===== src/rtl/less_distance_seq.sv =====
// ============================================================================
// Module      : less_distance_seq
// Description : Captures a reference, scans COUNT candidates and reports the
//               one nearest the reference with its arrival index and distance.
// Revision    : 1.0 - initial release
// ============================================================================
`default_nettype none

module less_distance_seq #(
    parameter  int W     = 8,
    parameter  int COUNT = 4,
    localparam int IDXW  = $clog2(COUNT)
) (
    input  logic            clk,
    input  logic            rst_n,
    input  logic            start,
    input  logic [W-1:0]    ref_in,
    input  logic [W-1:0]    data_in,
    input  logic            data_valid,
    output logic            busy,
    output logic            done,
    output logic [W-1:0]    nearest,
    output logic [IDXW-1:0] nearest_idx,
    output logic [W-1:0]    min_dist
);

    localparam logic [IDXW-1:0] C_LAST = IDXW'(COUNT - 1);

    typedef enum logic [1:0] {
        S_IDLE = 2'd0,
        S_SCAN = 2'd1,
        S_DONE = 2'd2
    } state_t;

    state_t r_state;
    state_t w_state_nxt;

    logic [W-1:0]    r_ref;
    logic [IDXW-1:0] r_cnt;
    logic [W-1:0]    r_best_val;
    logic [IDXW-1:0] r_best_idx;
    logic [W-1:0]    r_best_dist;
    logic [W-1:0]    r_nearest;
    logic [IDXW-1:0] r_nearest_idx;
    logic [W-1:0]    r_min_dist;

    logic            w_accept;
    logic            w_last;
    logic            w_take;
    logic [W:0]      w_diff;
    logic [W-1:0]    w_dist;

    assign w_accept = (r_state == S_SCAN) && data_valid;
    assign w_last   = (r_cnt == C_LAST);

    // The extra top bit of the difference is the borrow; when set the
    // candidate is below the reference and the low bits are negated.
    assign w_diff = {1'b0, data_in} - {1'b0, r_ref};
    assign w_dist = w_diff[W] ? W'(~w_diff[W-1:0] + 1'b1) : w_diff[W-1:0];

    // Strict less-than keeps the earliest index on ties.
    assign w_take = (r_cnt == '0) || (w_dist < r_best_dist);

    always_ff @(posedge clk) begin
        if (!rst_n) begin
            r_state <= S_IDLE;
        end else begin
            r_state <= w_state_nxt;
        end
    end

    always_comb begin
        w_state_nxt = r_state;
        case (r_state)
            S_IDLE: begin
                if (start) begin
                    w_state_nxt = S_SCAN;
                end
            end
            S_SCAN: begin
                if (w_accept && w_last) begin
                    w_state_nxt = S_DONE;
                end
            end
            S_DONE:  w_state_nxt = S_IDLE;
            default: w_state_nxt = S_IDLE;
        endcase
    end

    always_ff @(posedge clk) begin
        if (!rst_n) begin
            r_ref         <= '0;
            r_cnt         <= '0;
            r_best_val    <= '0;
            r_best_idx    <= '0;
            r_best_dist   <= '0;
            r_nearest     <= '0;
            r_nearest_idx <= '0;
            r_min_dist    <= '0;
        end else begin
            if ((r_state == S_IDLE) && start) begin
                r_ref <= ref_in;
                r_cnt <= '0;
            end
            if (w_accept) begin
                r_cnt <= r_cnt + 1'b1;
                if (w_take) begin
                    r_best_val  <= data_in;
                    r_best_idx  <= r_cnt;
                    r_best_dist <= w_dist;
                end
                // Published results change only when the search completes.
                if (w_last) begin
                    r_nearest     <= w_take ? data_in : r_best_val;
                    r_nearest_idx <= w_take ? r_cnt   : r_best_idx;
                    r_min_dist    <= w_take ? w_dist  : r_best_dist;
                end
            end
        end
    end

    assign busy        = (r_state == S_SCAN);
    assign done        = (r_state == S_DONE);
    assign nearest     = r_nearest;
    assign nearest_idx = r_nearest_idx;
    assign min_dist    = r_min_dist;

endmodule

`default_nettype wire


===== config.mk =====
export PLATFORM = ihp-sg13g2
export DESIGN_NAME = less_distance_seq
export DESIGN_NICKNAME = d
export VERILOG_FILES = /design/src/rtl/less_distance_seq.sv
export SDC_FILE = /design/constraint.sdc
export NUM_CORES = 1
export LEC_CHECK = 0
export BUFFER_PORTS_ARGS = -buffer_cell sg13g2_buf_1
export CORE_MARGIN = 20
export CORE_UTILIZATION = 62
export DETAILED_ROUTE_END_ITERATION = 10
export HOLD_SLACK_MARGIN = 0.05
export PLACE_DENSITY = 0.85
export SLEW_MARGIN = 20
export SYNTH_ARGS = -nofsm -noshare
export SYNTH_HDL_FRONTEND = slang
export SYNTH_SLANG_ARGS = --single-unit

===== constraint.sdc =====
create_clock -name clk -period 4.1 [get_ports clk]
set_clock_uncertainty 0.15 [all_clocks]
set_input_delay 0.615 -clock clk [delete_from_list [all_inputs] [get_ports clk]]
set_output_delay 0.615 -clock clk [all_outputs]
set_load 0.02 [all_outputs]

## After elaboration in Yosys (flattened, before gate mapping)

Cells that the tools add are included.

- Bits in registers: 48
- Output and inout port bits: 20
- Word-level logic and storage cells: 37

- Add/sub/neg operators: 3
- Order comparisons: 1
- Equality and inequality tests: 5
- Multiplexer cells: 9
- Bitwise logic cells: 1
- Reductions and logical operators: 9

Operator list:

| operator | count |
|---|---|
| two-way mux 8 bit | 3 |
| two-way mux 2 bit | 5 |
| subtractor 8 x 8 -> 9 bit | 1 |
| adder 8 x 1 -> 8 bit (second input constant) | 1 |
| less-than comparator 8 bit | 1 |
| NOT 8 bit | 1 |
| == test 2 bit (second input constant) | 2 |
| zero test 2 bit | 2 |
| one-hot mux 2 bit (2 select lines) | 1 |
| AND reduction 2 bit | 2 |
| logical AND 1 bit | 3 |
| adder 2 x 1 -> 2 bit (second input constant) | 1 |
| == test 2 x 1 -> 1 bit (second input constant) | 1 |
| != test 2 x 1 -> 1 bit (second input constant) | 1 |
| != test 2 bit (second input constant) | 1 |
| nonzero test 2 bit | 1 |
| logical OR 1 bit | 1 |

## Depth between registers and ports, before layout

Gate-level depths: netlist of run 1.

- Word-level depth: 7
- Mapped depth: 17

## Least setup slack after synthesis of run 1

No wires, ideal clock.

- Path type: input to register
- From: input data_in[1]
- To: register r_best_dist[4]
- Setup time: 0.118 ns
- Data arrival time: 2.664 ns
- Required time: 3.832 ns
- Setup slack: 1.167 ns
- Cell stages on the path: 17
- Cells stage by stage: buf_8 nand2b_2 a221oi_1 a21oi_2 or3_1 buf_4 a21o_1 buf_2 a21o_1 and3_1 or2_1 a221oi_1 a21o_2 buf_8 a21oi_2 buf_8 mux2_1

- Word-level cells in the longest chain between the ends: 7

Ends and longest elaborated chain:

| item | RTL line | RTL |
|---|---|---|
| start, declared | 18 | `input logic [W-1:0] data_in,` |
| subtractor 8 x 8 -> 9 bit * | 58 | `assign w_diff = {1'b0, data_in} - {1'b0, r_ref};` |
| NOT 8 bit | 59 | `assign w_dist = w_diff[W] ? W'(~w_diff[W-1:0] + 1'b1) : w_diff[W-1:0];` |
| adder 8 x 1 -> 8 bit | 59 |  |
| two-way mux 8 bit * | 59 |  |
| less-than comparator 8 bit | 62 | `assign w_take = (r_cnt == '0) \|\| (w_dist < r_best_dist);` |
| logical OR 1 bit | 62 |  |
| two-way mux 8 bit * | n/a |  |
| end signal, assigned | 110 | `r_best_dist <= w_dist;` |
| end, declared | 42 | `logic [W-1:0] r_best_dist;` |

Mark *: on every way between the ends. The rest lies on a longest branch, timed or not.
A chain may end at the register's enable or synchronous reset.

## Worst setup path in the final report of run 1

- From: input data_in[1]
- To: register r_best_dist[5]

Same word-level chain as after synthesis.

==> results of run 1 <==
## Yosys cell counts (2+ instances only)
library cell / number / area, sq um
dfrbpq_1: 48 / 2350
nor2_1: 35 / 254
o21ai_1: 31 / 281
nand2_1: 30 / 218
a21oi_1: 29 / 263
nor4_1: 28 / 305
and2_1: 24 / 218
buf_1: 22 / 160
mux2_1: 18 / 327
nand3_1: 18 / 163
nor3_1: 18 / 163
inv_1: 14 / 76.2
nand2b_1: 12 / 109
a21o_1: 8 / 102
nor2b_1: 8 / 72.6
xnor2_1: 8 / 116
a221oi_1: 7 / 102
nand4_1: 7 / 76.2
buf_2: 5 / 45.4
or2_1: 5 / 45.4
xor2_1: 4 / 58.1
a21oi_2: 3 / 43.5
a22oi_1: 3 / 32.5
and3_1: 3 / 38.1
buf_8: 3 / 70.8
or3_1: 3 / 38.1
nand3b_1: 2 / 25.4
nor3_2: 2 / 32.7
or4_1: 2 / 29.0
## where the power goes
| part | switching [mW] | internal [mW] |
|---|---|---|
| registers | 0.00886 | 0.649 |
| logic | 0.0918 | 0.0552 |
| clock network | 0.0965 | 0.0807 |
## final cells by class
cell class | count | area share [%]
Multi-Input combinational cell | 313 | 48.5
Inverter | 14 | 1.16
Clock buffer | 9 | 1.98
Sequential cell | 48 | 35.7
Timing Repair Buffer | 67 | 7.39
Tie cell | 48 | 5.29
## how the worst min path moves through the flow
stage                                           start                           to  slack (ns)
after floorplan           r_best_dist[7]$_SDFFE_PN0P_  r_best_dist[7]$_SDFFE_PN0P_        0.13
after global placement    r_best_dist[7]$_SDFFE_PN0P_  r_best_dist[7]$_SDFFE_PN0P_        0.14
after detailed placement     min_dist[5]$_SDFFE_PN0P_     min_dist[5]$_SDFFE_PN0P_        0.15
after CTS                    min_dist[5]$_SDFFE_PN0P_     min_dist[5]$_SDFFE_PN0P_        0.17
after global routing      r_best_dist[7]$_SDFFE_PN0P_  r_best_dist[7]$_SDFFE_PN0P_        0.18
final                        min_dist[5]$_SDFFE_PN0P_     min_dist[5]$_SDFFE_PN0P_        0.16
## worst reg2reg max path, stage by stage, from the launching register on
cell	delay [ns]
dfrbpq_1	0.24
nand2b_2	0.15
a221oi_1	0.29
a21oi_2	0.22
or3_1	0.26
a21o_1	0.19
a221oi_1	0.17
nor4_1	0.09
nor4_1	0.16
a221oi_1	0.15
a21o_2	0.19
a21oi_2	0.22
buf_1	0.26
mux2_1	0.21
## logic make-up (layout without fill, tap and decap cells)
| logic type | after synthesis | count (layout) | synth area share, % |
|---|---|---|---|
| compound gates | 82 | 82 | 14.2 |
| xor+xnor | 12 | 12 | 2.94 |
| buf+inv | 45 | 90 | 6.20 |
| flops | 48 | 48 | 39.8 |
| mux | 18 | 18 | 5.52 |
| other cells | 1 | 48 | 0.123 |
| simple gates | 201 | 201 | 31.3 |
## placed cells by master (no fill, tap or decap), types with 2 or more instances in the layout
cell type and n:
a21o_1 8, a21oi_1 29, a21oi_2 3, a221oi_1 7, a22oi_1 3, and2_1 24
and3_1 3, buf_1 67, buf_4 9, dfrbpq_1 48, inv_1 14, mux2_1 18
nand2_1 30, nand2b_1 12, nand3_1 18, nand3b_1 2, nand4_1 7, nor2_1 35
nor2b_1 8, nor3_1 18, nor3_2 2, nor4_1 28, o21ai_1 31, or2_1 5
or3_1 3, or4_1 2, tiehi 48, xnor2_1 8, xor2_1 4
## through the flow
step / cells / worst slack, ns / total power [mW] / hold slack (ns) / area (sq um)
after floorplan: 454 / 1.17 / 0.779 / 0.131 / 6260
after global placement: 490 / 0.769 / 0.804 / 0.144 / 6450
after detailed placement: 490 / 0.617 / 0.809 / 0.153 / 6450
after CTS: 499 / 0.849 / 0.985 / 0.165 / 6580
after global routing: 499 / 0.612 / 1.02 / 0.185 / 6580
final: 499 / 0.816 / 0.982 / 0.159 / 6580
## flip-flops by register name, summed over array words and instances (netlist names)
register / count
r_best_dist: 8
nearest_idx: 2
nearest: 8
min_dist: 8
r_cnt: 2
r_best_idx: 2
r_best_val: 8
r_ref: 8
r_state: 2
## layer usage
metal	wire length (microns)	vias to the layer above
Metal1	-	1610
Metal4	753	5
Metal3	4780	135
Metal5	27	-
Metal2	6210	1367
==> results.py, run 1 <==
metrics = {
    "finish": {
        "area_growth_pct": 11.3,
        "multi_input_area_sq_mm": 0.00319,
        "fin_util_pct": 71.5,
        "drive_gt1_share_pct": 3.61,
        "n_antenna_cell": 0,
        "seq_area_sq_mm": 0.00235,
        "fillers": 459,
        "nets": 521,
    },
    "critical_path": {
        "crit_chain": "buf_1, nand2b_2, a221oi_1, a21oi_2, or3_1, a21o_1, a221oi_1, nor4_1, nor4_1, a221oi_1, a21o_2, a21oi_2, buf_1, mux2_1",
        "crit_start": "data_in[1]",
        "reg2reg_to": "r_best_dist[5]$_SDFFE_PN0P_",
        "crit_family": "compound AO/OA/AOI/OAI gates",
        "crit_slowest_cell": "a221oi_1",
        "crit_top_cell": "a221oi_1",
        "crit_cells": 14,
        "cpPeakStageDelay_ns": 0.29,
        "r2r_slack_ns": 1.03,
        "critPathKind": "in -> reg",
        "critPathRequiredTime_ns": 4.06,
        "worstSetupEndpointType": "register",
        "cp_max_fo": 8,
        "r2r_start": "r_ref[1]$_SDFFE_PN0P_",
        "crit_end": "r_best_dist[5]$_SDFFE_PN0P_",
        "start_kind": "input pin",
        "arrival_ns": 3.24,
        "reg2regPathDepth": 13,
        "critPathBufInv": 2,
    },
    "cts": {
        "tritoncts": "done",
        "clk_pin_slew_ns": 0.04,
        "clockBufferDepth": 2,
        "cts.root.buffer_cell": "buf_4",
        "cts_made_buffers": 9,
        "ctsHoldBuffers": 0,
        "clkSinkCount": 48,
        "insertion_delay_ns": 0.23,
        "htree_levels": 3,
        "cts_resized": 0,
        "postCtsSetupRepairBufs": 0,
    },
    "place": {
        "gp_congestion": 0.521,
        "numPortBuffers": 39,
        "dpl.hpwl_mm": 9.63,
    },
    "sta": {
        "min_period_over_period_pct": 80.1,
        "post-route-min-period_ns": 3.28,
        "max_freq_mhz": 305,
        "drv_fanout": 0,
        "tns_ns": 0,
        "tightest_slew_ns": 0.316,
        "hold_viol": 0,
        "setup_viol": 0,
        "rsz0062_at_grt": "false",
        "relSlewSlack_pct": 87.4,
        "finalMaxSlewViolations": 0,
    },
    "route": {
        "wl_mm": 11.8,
        "drtIter0Drc": 271,
        "ant_nets": 0,
        "drc": 0,
        "vias": 3117,
        "dr.pass1.iters": 5,
        "wl_per_cell_microns": 23.6,
        "vias_per_cell": 6.25,
    },
    "flow_run": {
        "maxCapViolCount": 0,
    },
    "global_route": {
        "top_usage_layer": "Metal2",
        "grt_first_pass_wirelength_mm": 19.1,
        "grt_max_degree": 9,
        "use_metal4_pct": 0.221,
        "grtUsagemetal2_pct": 23.1,
        "grt_overflow_total": 0,
        "grt_pass1_vias": 3093,
        "antenna_found_initial": 0,
        "grt_usage_pct": 8.65,
        "grtUsagemetal3_pct": 12.7,
    },
    "floorplanning": {
        "die_y_microns": 138,
        "start_util_pct": 64.2,
        "num_rows": 25,
        "dieArea_sq_mm": 0.0190,
        "fp.dieW_microns": 138,
        "num_io_pins": 40,
        "tap_cells": 0,
        "coreArea_sq_mm": 0.00921,
    },
    "power": {
        "powerDensity_mw_per_mm2": 149,
        "p_leak_nw": 188,
        "ir_worst_vdd_mv": 2.24,
    },
    "yosys": {
        "syn_inst": 407,
        "syn_avg_cell_area_sq_um": 14.5,
        "synthFlopType": "dfrbpq_1",
        "synth.distinct_cells": 36,
        "yosys_warnings": 1,
        "yosysSeqAreaShare_pct": 39.8,
        "netlist_area_sq_mm": 0.00591,
        "synth_seq_cells": 48,
    },
    "min_path": {
        "holdPathStages": 2,
        "hold_path.class": "reg -> reg",
    },
    "status": {
        "outcome": "finished clean",
    },
}
No activity file was read; power rests on OpenSTA's default activity.
==> run 2: changes to the inputs <==
--- a/config.mk
+++ b/config.mk
@@ -7,10 +7,10 @@
 export LEC_CHECK = 0
 export BUFFER_PORTS_ARGS = -buffer_cell sg13g2_buf_1
 export CORE_MARGIN = 20
-export CORE_UTILIZATION = 62
+export CORE_UTILIZATION = 59
 export DETAILED_ROUTE_END_ITERATION = 10
 export HOLD_SLACK_MARGIN = 0.05
-export PLACE_DENSITY = 0.85
+export PLACE_DENSITY = 0.82
 export SLEW_MARGIN = 20
 export SYNTH_ARGS = -nofsm -noshare
 export SYNTH_HDL_FRONTEND = slang
==> constraint.sdc (replaced) <==
create_clock -name clk -period 3.2 [get_ports clk]
set_clock_uncertainty 0.15 [all_clocks]
set_input_delay 0.48 -clock clk [delete_from_list [all_inputs] [get_ports clk]]
set_output_delay 0.48 -clock clk [all_outputs]
set_load 0.02 [all_outputs]
==> run 2 against run 1 <==
Wire length decreased by 2.8%. Critical path depth is the same. Flip-flop and latch count stayed put. Utilization fell by 1.6 points. Count of clock-buffer cells in the layout unchanged. Sequential share of layout area about the same. Global-route usage decreased by 0.46 points. Die area up 3.6%. Clock power grew 29%. Largest cell class unchanged. Largest power group unchanged.
==> results.py, run 2 (same netlist as run 1, synthesis figures left out) <==
metrics = {
    "status": {
        "outcome": "finished clean",
    },
    "sta": {
        "post-route-min-period_ns": 2.95,
        "finalMaxSlewViolations": 0,
        "rsz0062_at_grt": "false",
        "tightest_slew_ns": 0.388,
        "max_freq_mhz": 339,
        "whs_ns": 0.161,
        "tns_ns": 0,
        "relSlewSlack_pct": 84.5,
        "setup_viol": 0,
        "hold_viol": 0,
        "min_period_over_period_pct": 92.1,
        "drv_fanout": 0,
    },
    "critical_path": {
        "reg2regPathDepth": 13,
        "arrival_ns": 2.91,
        "start_kind": "input pin",
        "cp_max_fo": 8,
        "critPathRequiredTime_ns": 3.16,
        "worstSetupEndpointType": "register",
        "critPathKind": "in -> reg",
    },
    "flow_run": {
        "maxCapViolCount": 0,
    },
    "cts": {
        "cts_resized": 0,
        "clk_pin_slew_ns": 0.05,
        "ctsHoldBuffers": 0,
        "clockBufferDepth": 2,
        "insertion_delay_ns": 0.23,
        "clkSinkCount": 48,
        "cts.root.buffer_cell": "buf_4",
        "postCtsSetupRepairBufs": 0,
        "cts_made_buffers": 9,
        "tritoncts": "done",
        "htree_levels": 3,
    },
    "global_route": {
        "grt_overflow_total": 0,
        "grt_usage_pct": 8.19,
        "grt_first_pass_wirelength_mm": 18.6,
        "antenna_found_initial": 0,
        "grt_pass1_vias": 3075,
        "grt_max_degree": 9,
    },
    "floorplanning": {
        "tap_cells": 0,
        "dieArea_sq_mm": 0.0196,
        "num_io_pins": 40,
        "num_rows": 25,
        "start_util_pct": 62.7,
        "fp.dieW_microns": 140,
        "die_y_microns": 140,
        "coreArea_sq_mm": 0.00943,
    },
    "power": {
        "p_leak_nw": 201,
        "power_frac_seq_pct": 67.0,
        "powerDensity_mw_per_mm2": 191,
        "clkPwrFrac_pct": 18.1,
        "p_int_mw": 1.01,
        "combinationalPowerShare_pct": 14.9,
        "power_mw": 1.26,
        "power.switching_mw": 0.251,
        "p_sw_share_pct": 19.9,
        "ir_worst_vdd_mv": 2.33,
    },
    "finish": {
        "n_antenna_cell": 0,
        "fillers": 483,
        "multi_input_area_sq_mm": 0.00319,
        "fin_util_pct": 69.8,
        "area_growth_pct": 11.4,
        "seq_area_sq_mm": 0.00235,
        "fin_area_sq_mm": 0.00659,
        "most-common-layout-cells": "buf_1, dfrbpq_1, tiehi",
        "final_common_cell": "buf_1",
        "nets": 522,
        "drive_gt1_share_pct": 3.60,
    },
    "route": {
        "wl_metal4_microns": 892,
        "dr.pass1.iters": 5,
        "wl_per_cell_microns": 22.9,
        "ant_nets": 0,
        "wl_metal3_mm": 4.92,
        "vias": 3114,
        "wl_metal2_mm": 5.63,
        "wl_mm": 11.4,
        "drc": 0,
        "drtIter0Drc": 219,
        "vias_per_cell": 6.23,
    },
    "place": {
        "place_area_sq_mm": 0.00646,
        "numPortBuffers": 39,
        "dpl.hpwl_mm": 9.36,
        "gp_congestion": 0.504,
    },
    "min_path": {
        "holdPathStages": 2,
        "hold_path.class": "reg -> reg",
    },
}
## run 2: power by group through the flow
stage	Combinational, mW	Clock (mW)	Sequential (mW)
after CTS	0.183	0.237	0.842
after floorplan	0.150	0	0.848
final	0.187	0.228	0.843
after detailed placement	0.183	0	0.853
after global placement	0.178	0	0.853
after global routing	0.206	0.252	0.843
## run 2: final timing paths
check | startpoint | end | slack (ns)
worst max register to register | r_ref[0]$_SDFFE_PN0P_ | r_best_dist[4]$_SDFFE_PN0P_ | 0.31
worst min register to register | r_best_dist[7]$_SDFFE_PN0P_ | r_best_dist[7]$_SDFFE_PN0P_ | 0.16
worst max-delay path | data_in[0] | r_best_dist[4]$_SDFFE_PN0P_ | 0.25
worst min-delay path | r_best_dist[7]$_SDFFE_PN0P_ | r_best_dist[7]$_SDFFE_PN0P_ | 0.16
## run 2: per-stage QoR
step | instances | setup WS [ns]
after floorplan | 454 | 0.402
after global placement | 491 | 0.128
after detailed placement | 491 | 0.0617
after CTS | 500 | 0.295
after global routing | 500 | 0.0605
final | 500 | 0.254
## run 2: layout make-up
type                    instances  share of cell area, %
multi-input cells             313                   48.4
flip-flops and latches         48                   35.7
repair buffers                 68                   7.49
tie cells                      48                   5.29
clock buffers                   9                   1.98
inverters                      14                   1.16
## run 2: routing by layer
layer	share of wire, %	GRT usage (%)	vias up
Metal5	0	0	-
Metal4	7.8	0.764	0
Metal3	43	12.1	113
Metal2	49	21.2	1391
Metal1	-	-	1610
## run 2: worst max-delay path, cell delays in order
cell and delay, ns:
buf_1 0.12, nor2b_2 0.08, a221oi_1 0.26, a21oi_2 0.21, or3_1 0.27, a21o_1 0.19, a22oi_1 0.11, a21oi_1 0.11
nor4_1 0.19, a221oi_1 0.14, a21o_2 0.22, a21oi_2 0.09, buf_1 0.23, mux2_1 0.21
==> run 3: changes to the inputs <==
--- a/config.mk
+++ b/config.mk
@@ -10,7 +10,7 @@
 export CORE_UTILIZATION = 59
 export DETAILED_ROUTE_END_ITERATION = 10
 export HOLD_SLACK_MARGIN = 0.05
-export PLACE_DENSITY = 0.82
+export PLACE_DENSITY = 0.81
 export SLEW_MARGIN = 20
 export SYNTH_ARGS = -nofsm -noshare
 export SYNTH_HDL_FRONTEND = slang
==> run 3 against run 2 <==
Largest cell class unchanged. Combinational power hardly changed. First-iteration DRC count is 12% higher. Flip-flop and latch count stayed put.
==> results.py, run 3 (same netlist as run 1, synthesis figures left out) <==
metrics = {
    "finish": {
        "area_growth_pct": 11.6,
        "most-common-layout-cells": "buf_1, dfrbpq_1, tiehi",
        "drive_gt1_share_pct": 3.79,
        "fillers": 498,
        "stdcell_count": 501,
        "n_antenna_cell": 0,
        "final_common_cell": "buf_1",
        "nets": 523,
    },
    "route": {
        "wl_metal3_mm": 4.99,
        "wl_mm": 11.9,
        "top_layer": "Metal5",
        "wl_metal4_microns": 897,
        "vias": 3186,
        "ant_nets": 0,
        "drc": 0,
        "dr.pass1.iters": 4,
        "vias_per_cell": 6.36,
        "wl_per_cell_microns": 23.7,
        "drtIter0Drc": 246,
        "wl_metal2_mm": 5.96,
    },
    "critical_path": {
        "start_kind": "input pin",
        "crit_end": "r_best_val[3]$_SDFFE_PN0P_",
        "crit_chain": "buf_1, nor2b_2, a221oi_1, a21oi_2, or3_1, a21o_1, a22oi_1, a21oi_1, nor4_1, a221oi_1, a21o_2, a21oi_2, buf_1, mux2_1",
        "critPathBufInv": 2,
        "crit_start": "data_in[0]",
        "critPathRequiredTime_ns": 3.16,
        "reg2reg_to": "r_best_val[3]$_SDFFE_PN0P_",
        "cp_max_fo": 8,
        "reg2regPathDepth": 13,
        "arrival_ns": 2.87,
        "r2r_slack_ns": 0.36,
        "cpPeakStageDelay_ns": 0.27,
        "crit_cells": 14,
        "critPathKind": "in -> reg",
        "r2r_start": "r_ref[1]$_SDFFE_PN0P_",
        "crit_slowest_cell": "a221oi_1",
        "crit_family": "compound AO/OA/AOI/OAI gates",
        "worstSetupEndpointType": "register",
    },
    "power": {
        "power_mw": 1.26,
        "powerDensity_mw_per_mm2": 191,
        "ir_worst_vdd_mv": 2.34,
        "p_leak_nw": 195,
    },
    "cts": {
        "clk_pin_slew_ns": 0.04,
        "cts_resized": 0,
        "insertion_delay_ns": 0.23,
        "cts_made_buffers": 9,
        "postCtsSetupRepairBufs": 0,
        "cts.root.buffer_cell": "buf_4",
        "clkSinkCount": 48,
        "tritoncts": "done",
        "ctsHoldBuffers": 0,
        "clockBufferDepth": 2,
        "htree_levels": 3,
    },
    "place": {
        "gp_congestion": 0.495,
        "numPortBuffers": 39,
        "dpl.hpwl_mm": 9.76,
        "place_inst": 492,
    },
    "sta": {
        "post-route-min-period_ns": 2.91,
        "relSlewSlack_pct": 83.9,
        "max_freq_mhz": 344,
        "hold_viol": 0,
        "min_period_over_period_pct": 90.8,
        "rsz0062_at_grt": "false",
        "drv_fanout": 0,
        "tns_ns": 0,
        "whs_ns": 0.156,
        "setup_viol": 0,
        "finalMaxSlewViolations": 0,
        "tightest_slew_ns": 0.404,
    },
    "floorplanning": {
        "tap_cells": 0,
        "coreArea_sq_mm": 0.00943,
        "num_io_pins": 40,
        "die_y_microns": 140,
        "num_rows": 25,
        "dieArea_sq_mm": 0.0196,
        "fp.dieW_microns": 140,
        "start_util_pct": 62.7,
    },
    "global_route": {
        "grt_usage_pct": 8.45,
        "grt_pass1_vias": 3098,
        "antenna_found_initial": 0,
        "grt_max_degree": 9,
        "grt_first_pass_wirelength_mm": 19.0,
        "grt_overflow_total": 0,
    },
    "min_path": {
        "hold_path.startpoint": "min_dist[0]$_SDFFE_PN0P_",
        "hold_path.class": "reg -> reg",
    },
    "status": {
        "outcome": "finished clean",
    },
    "flow_run": {
        "maxCapViolCount": 0,
    },
}
==> run 3: through the flow <==
| stage | utilization, % | setup slack, ns | instance area, sq um |
|---|---|---|---|
| after floorplan | - | 0.402 | 6260 |
| after global placement | 68.6 | 0.215 | 6470 |
| after detailed placement | 68.6 | 0.0849 | 6470 |
| after CTS | 69.9 | 0.320 | 6600 |
| after global routing | 69.9 | 0.127 | 6600 |
| final | 69.9 | 0.294 | 6600 |
==> run 3: how the worst min path moves through the flow <==
stage                                       end  slack (ns)  cells past startpoint
finish                 min_dist[0]$_SDFFE_PN0P_        0.16                      2
global route           min_dist[5]$_SDFFE_PN0P_        0.17                      2
CTS                    min_dist[0]$_SDFFE_PN0P_        0.16                      2
detailed placement     min_dist[0]$_SDFFE_PN0P_        0.15                      2
global placement    r_best_dist[7]$_SDFFE_PN0P_        0.14                      2
floorplan           r_best_dist[7]$_SDFFE_PN0P_        0.13                      2
==> run 3: report_power, final <==
group / switching [mW] / total, mW / internal (mW)
combinational: 0.118 / 0.189 / 0.0716
clock: 0.126 / 0.229 / 0.103
sequential: 0.0112 / 0.843 / 0.832
==> run 3: area by class of cell <==
type | count | area (sq um) | area share (%)
Clock buffer | 9 | 131 | 1.98
Timing Repair Buffer | 69 | 503 | 7.62
Tie cell | 48 | 348 | 5.28
Multi-Input combinational cell | 313 | 3190 | 48.3
Inverter | 14 | 76.2 | 1.15
Sequential cell | 48 | 2350 | 35.6
==> run 3: worst min-delay path, cell delays in order (launching register included) <==
cell and delay, ns:
dfrbpq_1 0.18, nand3_1 0.04, nand3_1 0.05
==> run 3: layer usage <==
metal	vias to the layer above	GRT usage [%]
Metal5	-	0
Metal4	2	0.286
Metal3	149	12.2
Metal2	1419	22.7
Metal1	1616	-
